==> config.mk <==
export PLATFORM = asap7
export DESIGN_NAME = alu_sched
export DESIGN_NICKNAME = d
export VERILOG_FILES = /design/src/rtl/alu_sched.sv
export SDC_FILE = /design/constraint.sdc
export NUM_CORES = 1
export LEC_CHECK = 0
export BUFFER_PORTS_ARGS = -buffer_cell BUFx2_ASAP7_75t_R
export CAP_MARGIN = 15
export CORE_ASPECT_RATIO = 0.8
export CORE_MARGIN = 3
export CORE_UTILIZATION = 50
export CORNER = BC
export CTS_CLUSTER_SIZE = 30
export DETAILED_ROUTE_END_ITERATION = 7
export PLACE_DENSITY = 0.87
export SLEW_MARGIN = 20
export SYNTH_ARGS = -nofsm -noshare
export SYNTH_HDL_FRONTEND = slang
export SYNTH_SLANG_ARGS = --single-unit
==> constraint.sdc <==
# times in ps, capacitances in fF
create_clock -name clk -period 510 [get_ports clk]
set_clock_uncertainty 5 [all_clocks]
set_input_delay 0 -clock clk [delete_from_list [all_inputs] [get_ports clk]]
set_output_delay 0 -clock clk [all_outputs]
set_load 2 [all_outputs]
==> src/rtl/alu_sched.sv <==
// alu_sched: round-robin scheduler sharing one ALU between NREQ requesters.
// One op in flight at a time; each op is tagged with a fresh non-zero key and
// completes when the ALU echoes that key, or is abandoned after TIMEOUT cycles.
`timescale 1ns/1ps

module alu_sched #(
   parameter int NREQ    = 2,
   parameter int TIMEOUT = 255
) (
   input  logic                 clk,
   input  logic                 rst,
   input  logic [NREQ-1:0]      req_valid_i,
   output logic [NREQ-1:0]      req_ready_o,
   input  logic [8*NREQ-1:0]    req_op_i,
   input  logic [32*NREQ-1:0]   req_A_i,
   input  logic [32*NREQ-1:0]   req_B_i,
   output logic [NREQ-1:0]      resp_valid_o,
   output logic [31:0]          resp_data_o,
   output logic                 resp_err_o,
   output logic [7:0]           op_o,
   output logic [7:0]           key_o,
   output logic [31:0]          A_o,
   output logic [31:0]          B_o,
   input  logic [7:0]           keyback_i,
   input  logic [31:0]          res_i,
   output logic                 busy_o
);

   // Parameter sanity: a zero-requester or sub-2-cycle timeout build is meaningless.
   if (NREQ < 1) begin : g_bad_nreq
      $fatal(1, "alu_sched: NREQ must be >= 1");
   end
   if (TIMEOUT < 2) begin : g_bad_timeout
      $fatal(1, "alu_sched: TIMEOUT must be >= 2");
   end

   localparam int PW = (NREQ > 1) ? $clog2(NREQ) : 1;
   localparam int CW = $clog2(TIMEOUT);

   typedef enum logic [1:0] {S_IDLE, S_WAIT, S_RESP} state_t;

   state_t          state_q, state_d;
   logic [PW-1:0]   rr_ptr_q;
   logic [PW-1:0]   owner_q;
   logic [PW-1:0]   grant_idx;
   logic            grant_any;
   logic            handshake;
   logic [CW-1:0]   cnt_q;
   logic            key_match;
   logic            cnt_expired;
   logic [7:0]      next_key;

   // Key 0 is reserved for reset, so the sequence wraps 255 -> 1.
   assign next_key    = (key_o == 8'hFF) ? 8'h01 : key_o + 8'h01;
   assign key_match   = (keyback_i == key_o);
   assign cnt_expired = (cnt_q == CW'(TIMEOUT - 1));
   assign handshake   = (state_q == S_IDLE) && grant_any;
   assign busy_o      = (state_q != S_IDLE);

   // Round-robin search: first valid requester starting just after rr_ptr_q.
   always_comb begin
      int            idx;
      logic [PW-1:0] idx_p;
      // NOTE: every variable assigned in always_comb gets a default first so no
      // path leaves it holding an old value, which would infer a latch.
      grant_any = 1'b0;
      grant_idx = '0;
      idx       = 0;
      idx_p     = '0;
      for (int k = 1; k <= NREQ; k++) begin
         idx   = (int'(rr_ptr_q) + k) % NREQ;
         idx_p = PW'(idx);
         if (!grant_any && req_valid_i[idx_p]) begin
            grant_any = 1'b1;
            grant_idx = idx_p;
         end
      end
   end

   // Next-state logic plus the combinational grant and response strobes.
   always_comb begin
      state_d      = state_q;
      req_ready_o  = '0;
      resp_valid_o = '0;
      case (state_q)
         S_IDLE: begin
            if (grant_any) begin
               req_ready_o[grant_idx] = 1'b1;
               state_d                = S_WAIT;
            end
         end
         S_WAIT: begin
            if (key_match || cnt_expired) state_d = S_RESP;
         end
         S_RESP: begin
            resp_valid_o[owner_q] = 1'b1;
            state_d               = S_IDLE;
         end
         default: state_d = S_IDLE;
      endcase
   end

   // State register.
   always_ff @(posedge clk) begin
      // NOTE: sequential state uses non-blocking assignments so every register
      // samples pre-edge values regardless of statement order.
      if (rst) state_q <= S_IDLE;
      else     state_q <= state_d;
   end

   // Datapath: capture the granted request, track the timeout, capture results.
   always_ff @(posedge clk) begin
      if (rst) begin
         op_o        <= '0;
         key_o       <= '0;
         A_o         <= '0;
         B_o         <= '0;
         resp_data_o <= '0;
         resp_err_o  <= 1'b0;
         rr_ptr_q    <= PW'(NREQ - 1);
         owner_q     <= '0;
         cnt_q       <= '0;
      end else begin
         case (state_q)
            S_IDLE: begin
               if (handshake) begin
                  op_o     <= req_op_i[int'(grant_idx)*8 +: 8];
                  A_o      <= req_A_i[int'(grant_idx)*32 +: 32];
                  B_o      <= req_B_i[int'(grant_idx)*32 +: 32];
                  key_o    <= next_key;
                  owner_q  <= grant_idx;
                  rr_ptr_q <= grant_idx;
                  cnt_q    <= '0;
               end
            end
            S_WAIT: begin
               if (key_match) begin
                  resp_data_o <= res_i;
                  resp_err_o  <= 1'b0;
               end else if (cnt_expired) begin
                  resp_data_o <= '0;
                  resp_err_o  <= 1'b1;
               end else begin
                  cnt_q <= cnt_q + 1'b1;
               end
            end
            default: ;
         endcase
      end
   end

endmodule
==> flow_summary.json, run 1 <==
{
  "syn_area_sq_um": 83.4,
  "gp_congestion": 0.546,
  "finalSetupViolCount": 0,
  "root_buffer": "BUFx4",
  "clkTransAtPathRegs_ps": 13,
  "vdd_drop_max_mv": 3.99,
  "nets": 1563,
  "start_util": 0.524,
  "die_h_um": 17.6,
  "whs_ps": -15.9,
  "fin_crit_sh": 0.681,
  "worstPathRequired_ps": 560,
  "die_area_sq_um": 359,
  "synth_top_area_frac": 0.437,
  "synth_comb_area_leader": "compound AO/OA/AOI/OAI gates",
  "yosysSeqAreaShare": 0.437,
  "drv_slew": 0,
  "grt_pass1_wl_mm": 4.65,
  "drt-pass1-iter-count": 4,
  "start_kind": "register",
  "synth.area.top_cells": "DFFHQNx1, AO22x1, OA21x2",
  "end_kind": "register",
  "rsz0062_at_grt": "false",
  "cp.arrival_ps": 397,
  "post-dp-hpwl_mm": 2.18,
  "pwr_density_cell_nw_per_um2": 7930,
  "via_count": 10200,
  "drv_cap": 0,
  "area_delta_synth_final_pct": 73.4,
  "synthXorXnorAreaFrac": 0.0227,
  "crit_fanout": 58,
  "crit_end": "B_o[30]",
  "grt.overflow.total": 0,
  "die_x_um": 20.4,
  "grt_usage": 0.106,
  "hold_viol": 74,
  "cts_tree": "done",
  "critPathLaunch": "state_q[1]",
  "synthSimpleGateAreaFrac": 0.141,
  "drive_above_1_share": 0.648,
  "m3_length_mm": 1.95,
  "yosysMostFrequentCell": "INVx1",
  "period_minus_slack_ps": 347,
  "grt_pass1_vias": 7957,
  "cts_htree_levels": 4,
  "core_sq_um": 159,
  "grt_max_degree": 87,
  "synth_top_area_cell": "DFFHQNx1",
  "worst_pin_slew_ps": 280,
  "synthDistinctLibCells": 33,
  "path_class": "reg2reg",
  "holdCritPathClass": "in2reg",
  "violations": "negative hold slack",
  "wl_per_cell_um": 2.87,
  "synthFlopType": "DFFHQNx1",
  "setup_tns_ps": 0,
  "insertion_delay_ps": 64,
  "leakagePower_nw": 86.5,
  "clock_sinks": 125,
  "placed_area_sq_um": 105,
  "cts_buffers": 17,
  "drcViolationCount": 0,
  "synth_compound_area_frac": 0.288,
  "clk_path_buf_depth": 2,
  "slew_headroom": 0.124,
  "avgSynthCellArea_sq_um": 0.130,
  "wl_m4_um": 715,
  "ys_ff_latch": 125,
  "postRouteAntennaNets": 0,
  "holdCritStartpoint": "req_B_i[8]",
  "syn_inst": 642,
  "r2r-start": "state_q[1]",
  "yosysWarnings": 1,
  "syn_nets": 830,
  "port_buffers": 305,
  "io_pins": 306,
  "status": "finished with violations",
  "clock.fmax_ghz": 2.88,
  "regToRegEndpoint": "B_o[30]",
  "drt_iter0_markers": 246,
  "stdcell_area_sq_um": 145,
  "rows": 41,
  "via_per_inst": 6.92,
  "m2_length_mm": 1.10,
  "timing.reg2reg.setup_slack_ps": 163,
  "worstRegToRegCells": 6,
  "wl_mm": 4.22,
  "synth_common_cells": "INVx1, DFFHQNx1, NOR2x1",
  "diodes": 0,
  "ys_async_sr_fraction": 0,
  "synth_adder_area_share": 0
}
## per-layer routing
| metal | up-vias | global-route usage | share of wire |
|---|---|---|---|
| M7 | - | 0 | 0.0028 |
| M6 | 6 | 0 | 0 |
| M5 | 6 | 0.0635 | 0.10 |
| M4 | 271 | 0.0859 | 0.17 |
| M3 | 1135 | 0.196 | 0.46 |
| M2 | 5136 | 0.183 | 0.26 |
| M1 | 3618 | - | - |
## flip-flops by register name (all words and copies together) (netlist names)
register	flops
resp_data_o	32
key_o	8
cnt_q	8
op_o	8
resp_err_o	1
state_q	2
B_o	32
owner_q	1
A_o	32
rr_ptr_q	1
## worst min-delay path by stage
stage	cells after the start	slack (ps)	to
after CTS	3	-40	A_o[24]
after global routing	5	-18	B_o[4]
final	5	-16	B_o[8]
after detailed placement	2	10	resp_data_o[15]
after floorplan	1	-2	resp_data_o[10]
after global placement	2	9	resp_data_o[14]
## cell type report
| cell class | count | area [sq um] |
|---|---|---|
| fill | 514 | 14.4 |
| inverter | 127 | 5.57 |
| timing repair buffer | 761 | 55.5 |
| tap | 82 | 2.39 |
| sequential | 125 | 36.5 |
| clock inverter | 13 | 2.67 |
| multi-input combinational | 343 | 37.7 |
| clock buffer | 19 | 4.24 |
## repair_timing
action / 4_1_cts / 5_1_grt
hold buffers: 205 / 246
setup buffers: 0 / 0
resized for setup: 0 / 0
hold endpoints to repair: 113 / 105
## per-stage QoR
step	hold slack [ps]	utilization	worst slack [ps]	power (mW)	cells
6_report	-15.9	0.909	163	1.15	1470
3_5_place_dp	9.63	0.659	216	0.595	987
5_1_grt	-17.7	0.909	179	1.16	1470
4_1_cts	-40.1	0.796	208	1.07	1224
3_3_place_gp	9.36	0.659	219	0.593	987
2_1_floorplan	-2.37	-	297	0.531	642
## power breakdown
group          total, mW  switching [mW]  internal [mW]
logic              0.269           0.113          0.155
clock network      0.461           0.202          0.259
registers          0.416          0.0182          0.398
## layout by cell type (no fill, tap or decap), types with 2 or more instances in the layout
master / Yosys / layout
BUFx2: 41 / 756
INVx1: 127 / 126
DFFHQNx1: 125 / 125
NOR2x1: 84 / 83
OA21x2: 79 / 79
AO22x1: 72 / 72
AO32x1: 25 / 25
BUFx10: 0 / 16
AND3x1: 15 / 15
XNOR2x1: 9 / 9
AO32x2: 7 / 7
AND2x2: 6 / 6
AOI211x1: 5 / 5
BUFx3: 2 / 5
OR4x1: 4 / 4
OR3x1: 4 / 4
AO21x1: 4 / 4
OA211x2: 4 / 4
NAND2x1: 3 / 3
OR5x1: 3 / 3
CKINVDCx5p33: 0 / 3
CKINVDCx6p67: 0 / 3
INVx3: 0 / 3
OR2x2: 2 / 2
NOR3x1: 2 / 2
OAI21x1: 2 / 2
XNOR2x2: 2 / 2
AND4x1: 2 / 2
AND5x1: 2 / 2
BUFx24: 0 / 2
INVx5: 0 / 2
INVx6: 0 / 2
## worst max-delay path, cell delays in order (launching register included)
cell      delay, ps
DFFHQNx1         58
NAND2x2          24
NOR2x2           73
BUFx3            72
NOR2x1           16
OA21x2           19
BUFx2            13
## logic make-up after synthesis
kind of cell           count (synthesis)
AND/OR/NAND/NOR                      129
flip-flops                           125
XOR/XNOR                              11
AO/OA/AOI/OAI                        203
buffers and inverters                174
No activity file was read; power rests on OpenSTA's default activity.
==> run 2, diff against run 1 <==
--- a/config.mk
+++ b/config.mk
@@ -5,6 +5,7 @@
 export SDC_FILE = /design/constraint.sdc
 export NUM_CORES = 1
 export LEC_CHECK = 0
+export ABC_AREA = 1
 export BUFFER_PORTS_ARGS = -buffer_cell BUFx2_ASAP7_75t_R
 export CAP_MARGIN = 15
 export CORE_ASPECT_RATIO = 0.8
@@ -13,7 +14,7 @@
 export CORNER = BC
 export CTS_CLUSTER_SIZE = 30
 export DETAILED_ROUTE_END_ITERATION = 7
-export PLACE_DENSITY = 0.87
+export PLACE_DENSITY = 0.85
 export SLEW_MARGIN = 20
 export SYNTH_ARGS = -nofsm -noshare
 export SYNTH_HDL_FRONTEND = slang
==> constraint.sdc (replaced) <==
# times in ps, capacitances in fF
create_clock -name clk -period 360 [get_ports clk]
set_clock_uncertainty 5 [all_clocks]
set_input_delay 0 -clock clk [delete_from_list [all_inputs] [get_ports clk]]
set_output_delay 0 -clock clk [all_outputs]
set_load 2 [all_outputs]
==> run 2 against run 1 <==
Compared with the run above: the flow still finishes with violations (negative hold slack); combinational power is 72% higher; worst hold slack lost 9.5 ps; critical endpoint is now resp_data_o[28]; sequential share of layout area decreased by 2.3 points; power increased by 47%; utilization is 3.4 points lower; non-clock buffer count increased by 70.
==> flow_summary.json, run 2 <==
{
  "status": "finished with violations",
  "violations": "negative hold slack",
  "nets": 1768,
  "pwr_density_cell_nw_per_um2": 10600,
  "slew_headroom": 0.504,
  "drcViolationCount": 0,
  "leakagePower_nw": 102,
  "hold_viol": 43,
  "wl_per_cell_um": 2.79,
  "die_h_um": 18.3,
  "end_kind": "register",
  "worstPathRequired_ps": 408,
  "hold_path_depth": 4,
  "crit_fanout": 33,
  "fin_crit_sh": 0.797,
  "drive_above_1_share": 0.645,
  "clk_path_buf_depth": 2,
  "drv_cap": 0,
  "wl_mm": 4.70,
  "avgSynthCellArea_sq_um": 0.121,
  "p_int_mw": 1.21,
  "whs_ps": -25.5,
  "drv_slew": 0,
  "seqPwrFrac": 0.346,
  "regToRegEndpoint": "resp_data_o[28]",
  "ys_ff_latch": 125,
  "p_comb_frac": 0.273,
  "die_area_sq_um": 391,
  "path_class": "reg2reg",
  "start_kind": "register",
  "synthDistinctLibCells": 24,
  "postRouteAntennaNets": 0,
  "worstRegToRegCells": 8,
  "gp_congestion": 0.566,
  "yosysMostFrequentCell": "INVx1",
  "post-dp-hpwl_mm": 2.42,
  "clock.fmax_ghz": 3.49,
  "root_buffer": "BUFx4",
  "io_pins": 306,
  "finalSetupViolCount": 0,
  "grt_usage": 0.105,
  "setup_tns_ps": 0,
  "cp.arrival_ps": 335,
  "clkTransAtPathRegs_ps": 13,
  "diodes": 0,
  "grt_pass1_wl_mm": 5.10,
  "ys_async_sr_fraction": 0,
  "rows": 44,
  "synthFlopType": "DFFHQNx1",
  "r2r-start": "key_o[3]",
  "drt_iter0_markers": 194,
  "yosysWarnings": 1,
  "vdd_drop_max_mv": 6.99,
  "worst_pin_slew_ps": 159,
  "cts_tree": "done",
  "die_x_um": 21.4,
  "period_minus_slack_ps": 287,
  "rsz0062_at_grt": "false",
  "start_util": 0.520,
  "grt_max_degree": 76,
  "power_frac_clock": 0.381,
  "grt.overflow.total": 0,
  "synth_common_cells": "INVx1, DFFHQNx1, AND2x2",
  "yosysSeqAreaShare": 0.385,
  "cts_buffers": 17,
  "top_regs": "A_o: 32 flops, B_o: 32 flops, resp_data_o: 32 flops",
  "min_to": "B_o[15]",
  "port_buffers": 305,
  "insertion_delay_ps": 63,
  "power_mw": 1.69,
  "cts_htree_levels": 4,
  "synth_top_area_frac": 0.385,
  "clock_sinks": 125,
  "synth_top_area_cell": "DFFHQNx1",
  "synth.area.top_cells": "DFFHQNx1, AO22x1, INVx1",
  "via_per_inst": 6.85,
  "grt_pass1_vias": 8972,
  "switchingPower_uw": 480,
  "area_delta_synth_final_pct": 68.4,
  "holdCritStartpoint": "req_B_i[15]",
  "syn_nets": 972,
  "switching_share": 0.284,
  "holdCritPathClass": "in2reg",
  "timing.reg2reg.setup_slack_ps": 73,
  "syn_inst": 784,
  "final_cell_mix": "BUFx2, INVx1, DFFHQNx1",
  "syn_area_sq_um": 94.7,
  "layout_commonest_cell": "BUFx2",
  "via_count": 11500,
  "drt-pass1-iter-count": 4,
  "core_sq_um": 182
}
## run 2: per-stage QoR
stage | hold slack (ps) | std cells | instance area (sq um) | setup slack (ps) | utilization
after floorplan | 7.25 | 784 | 94.7 | 169 | -
after global placement | 19.9 | 1132 | 116 | 103 | 0.637
after global routing | -28.3 | 1681 | 159 | 70.5 | 0.875
after detailed placement | 20.2 | 1132 | 116 | 98.2 | 0.637
after CTS | -41.1 | 1400 | 139 | 89.2 | 0.762
final | -25.5 | 1681 | 159 | 73.1 | 0.875
## run 2: routing by layer
layer  vias up  track usage  wire, um
M6           0            0         0
M5           0       0.0763       537
M2        5823        0.179      1200
M4         300       0.0709       734
M7           -            0         0
M3        1263        0.195      2220
M1        4135            -         -
## run 2: cell type report
class	count	area [sq um]
clock buffers	22	4.71
repair buffers	831	60.8
flip-flops and latches	125	36.5
well taps	88	2.57
inverters	162	7.17
fillers	566	22.8
clock inverters	10	0.875
multi-input cells	443	46.8
## run 2: cell families after synthesis
kind of cell | share of synthesized area
AOI/OAI and AO/OA | 0.285
buffers and inverters | 0.121
and+or+nand+nor | 0.174
DFF | 0.385
xor gates and xnor gates | 0.0356
## run 2: what timing repair did
item,4_1_cts,5_1_grt
hold buffers,236,281
setup endpoints to repair,0,0
setup buffers,0,0
hold endpoints to repair,122,90
gates resized for setup,0,0
## run 2: power by group through the flow
stage,registers (mW),clock network (mW),logic [mW]
floorplan,0.596,0,0.208
global placement,0.597,0,0.297
detailed placement,0.597,0,0.299
CTS,0.582,0.629,0.349
global route,0.585,0.654,0.473
finish,0.584,0.644,0.462
## run 2: how the worst max path moves through the flow
stage	cells past startpoint	from	endpoint	slack [ps]
3_3_place_gp	7	key_o[3]	cnt_q[1]	103
6_report	8	key_o[3]	resp_data_o[28]	73
3_5_place_dp	7	key_o[3]	cnt_q[1]	98
5_1_grt	8	key_o[3]	resp_data_o[22]	71
4_1_cts	8	key_o[3]	resp_data_o[0]	89
2_1_floorplan	8	state_q[0]	A_o[28]	169
## run 2: worst max-delay path: stages (launching register included)
cell	delay, ps
DFFHQNx1	52
XNOR2x2	26
NOR2x1	11
NAND2x2	40
OAI21x1	47
BUFx6f	33
AO21x1	22
AOI21x1	10
BUFx2	18
==> run 3, diff against run 2 <==
--- a/config.mk
+++ b/config.mk
@@ -10,11 +10,11 @@
 export CAP_MARGIN = 15
 export CORE_ASPECT_RATIO = 0.8
 export CORE_MARGIN = 3
-export CORE_UTILIZATION = 50
+export CORE_UTILIZATION = 45
 export CORNER = BC
 export CTS_CLUSTER_SIZE = 30
 export DETAILED_ROUTE_END_ITERATION = 7
-export PLACE_DENSITY = 0.85
+export PLACE_DENSITY = 0.81
 export SLEW_MARGIN = 20
 export SYNTH_ARGS = -nofsm -noshare
 export SYNTH_HDL_FRONTEND = slang
==> constraint.sdc (replaced) <==
# times in ps, capacitances in fF
create_clock -name clk -period 240 [get_ports clk]
set_clock_uncertainty 5 [all_clocks]
set_input_delay 0 -clock clk [delete_from_list [all_inputs] [get_ports clk]]
set_output_delay 0 -clock clk [all_outputs]
set_load 2 [all_outputs]
==> run 3 against run 2 <==
Compared with the run above: the flow still finishes with violations (negative hold slack); register-to-register slack lost 71 ps; sequential cell count is the same; design area increased by 1.7%; power grew 58%; clock power increased by 71%.
==> flow_summary.json, run 3 (synthesized netlist as in run 2, its figures left out) <==
{
  "status": "finished with violations",
  "violations": "negative hold slack",
  "worstPathRequired_ps": 289,
  "crit_fanout": 32,
  "core_sq_um": 205,
  "via_per_inst": 6.57,
  "clock_sinks": 125,
  "insertion_delay_ps": 62,
  "rows": 47,
  "slowest_delay_ps": 52,
  "dp_slack_ps": 23.7,
  "nets": 1783,
  "hold_path_depth": 3,
  "hold_viol": 45,
  "timing.reg2reg.setup_slack_ps": 2,
  "period_minus_slack_ps": 238,
  "start_util": 0.462,
  "cp.arrival_ps": 287,
  "path_class": "reg2reg",
  "drt_iter0_markers": 198,
  "finalSetupViolCount": 0,
  "die_h_um": 19.0,
  "placed_area_sq_um": 118,
  "setup_tns_ps": 0,
  "wl_mm": 4.46,
  "cts_htree_levels": 4,
  "worstRegToRegCells": 8,
  "slew_headroom": 0.445,
  "whs_ps": -37.0,
  "drt-pass1-iter-count": 4,
  "start_kind": "register",
  "grt_pass1_wl_mm": 4.98,
  "grt_max_degree": 52,
  "drv_cap": 0,
  "cts_buffers": 17,
  "root_buffer": "BUFx4",
  "clkTransAtPathRegs_ps": 12,
  "drv_slew": 0,
  "stdcell_area_sq_um": 162,
  "post-dp-hpwl_mm": 2.47,
  "io_pins": 306,
  "slowest_stage": "DFFHQNx1",
  "grt_usage": 0.0952,
  "worst_pin_slew_ps": 177,
  "final_cell_mix": "BUFx2, INVx1, DFFHQNx1",
  "worst_slack_ps": 1.75,
  "end_kind": "register",
  "path_cells": "XNOR2x2, NOR2x1, NAND2x2, BUFx3, OR4x1, BUFx2, AOI21x1, BUFx2",
  "cpLargestDelayFamily": "buffers and inverters",
  "clock.fmax_ghz": 4.20,
  "drive_above_1_share": 0.650,
  "top_regs": "A_o: 32 flops, B_o: 32 flops, resp_data_o: 32 flops",
  "die_area_sq_um": 422,
  "layout_commonest_cell": "BUFx2",
  "holdCritStartpoint": "req_op_i[14]",
  "grt_pass1_vias": 8930,
  "leakagePower_nw": 104,
  "crit_top_cell": "BUFx2",
  "postRouteAntennaNets": 0,
  "r2r-start": "key_o[3]",
  "fin_crit_sh": 0.993,
  "power_mw": 2.66,
  "clk_path_buf_depth": 2,
  "min_to": "op_o[6]",
  "grt.overflow.total": 0,
  "via_count": 11200,
  "vdd_drop_max_mv": 8.53,
  "gp_congestion": 0.566,
  "wl_per_cell_um": 2.62,
  "regToRegEndpoint": "resp_data_o[13]",
  "port_buffers": 305,
  "pwr_density_cell_nw_per_um2": 16400,
  "critPathBufInv": 3,
  "diodes": 0,
  "drcViolationCount": 0,
  "holdCritPathClass": "in2reg",
  "rsz0062_at_grt": "false",
  "cts_tree": "done",
  "area_delta_synth_final_pct": 71.2,
  "die_x_um": 22.2
}
## run 3: cell count changes in the layout (fill, tap and decap cells not counted), sizes merged
| cell | before | now |
|---|---|---|
| INV | 172 | 168 |
| BUF | 853 | 872 |
## run 3: metrics by stage
step	util	std cells
finish	0.791	1702
global route	0.791	1702
CTS	0.690	1417
detailed placement	0.573	1147
global placement	0.573	1147
floorplan	-	784
## run 3: layout make-up
class                   count  area (sq um)
repair buffers            846          62.4
multi-input cells         443          46.8
fillers                   773          42.8
flip-flops and latches    125          36.5
inverters                 162          7.20
clock buffers              26          5.80
well taps                  94          2.74
clock inverters             6         0.627
## run 3: worst min-delay path, cell delays in order
cell	delay, ps
BUFx2	12
AND2x2	13
OA21x2	16
## run 3: how the worst max path moves through the flow
stage,start,endpoint,slack [ps],depth (start not counted)
4_1_cts,state_q[0],B_o[22],8,9
3_3_place_gp,state_q[0],A_o[15],27,7
3_5_place_dp,state_q[0],B_o[16],24,7
5_1_grt,key_o[3],resp_data_o[13],2,8
2_1_floorplan,state_q[0],A_o[28],49,8
6_report,key_o[3],resp_data_o[13],2,8
## run 3: where the power goes
group	leakage [nW]	switching, mW	internal [mW]	total (mW)
logic	77.1	0.302	0.387	0.690
registers	20.5	0.0234	0.853	0.877
clock network	6.13	0.393	0.705	1.10
total	104	0.719	1.95	2.66
## run 3: metal layers
metal / global-route usage / part of all wire / routed length, um
M2: 0.172 / 0.27 / 1220
M4: 0.0664 / 0.15 / 660
M6: 0 / 0 / 0
M3: 0.167 / 0.48 / 2140
M5: 0.0681 / 0.10 / 446
M7: 0 / 0 / 0
## run 3: repair_timing
action	CTS	global route
endpoints found under the setup margin	1	13
hold endpoints to repair	123	115
pin swaps	0	0
resized for setup	1	4
setup buffers	0	0
hold buffers	239	285
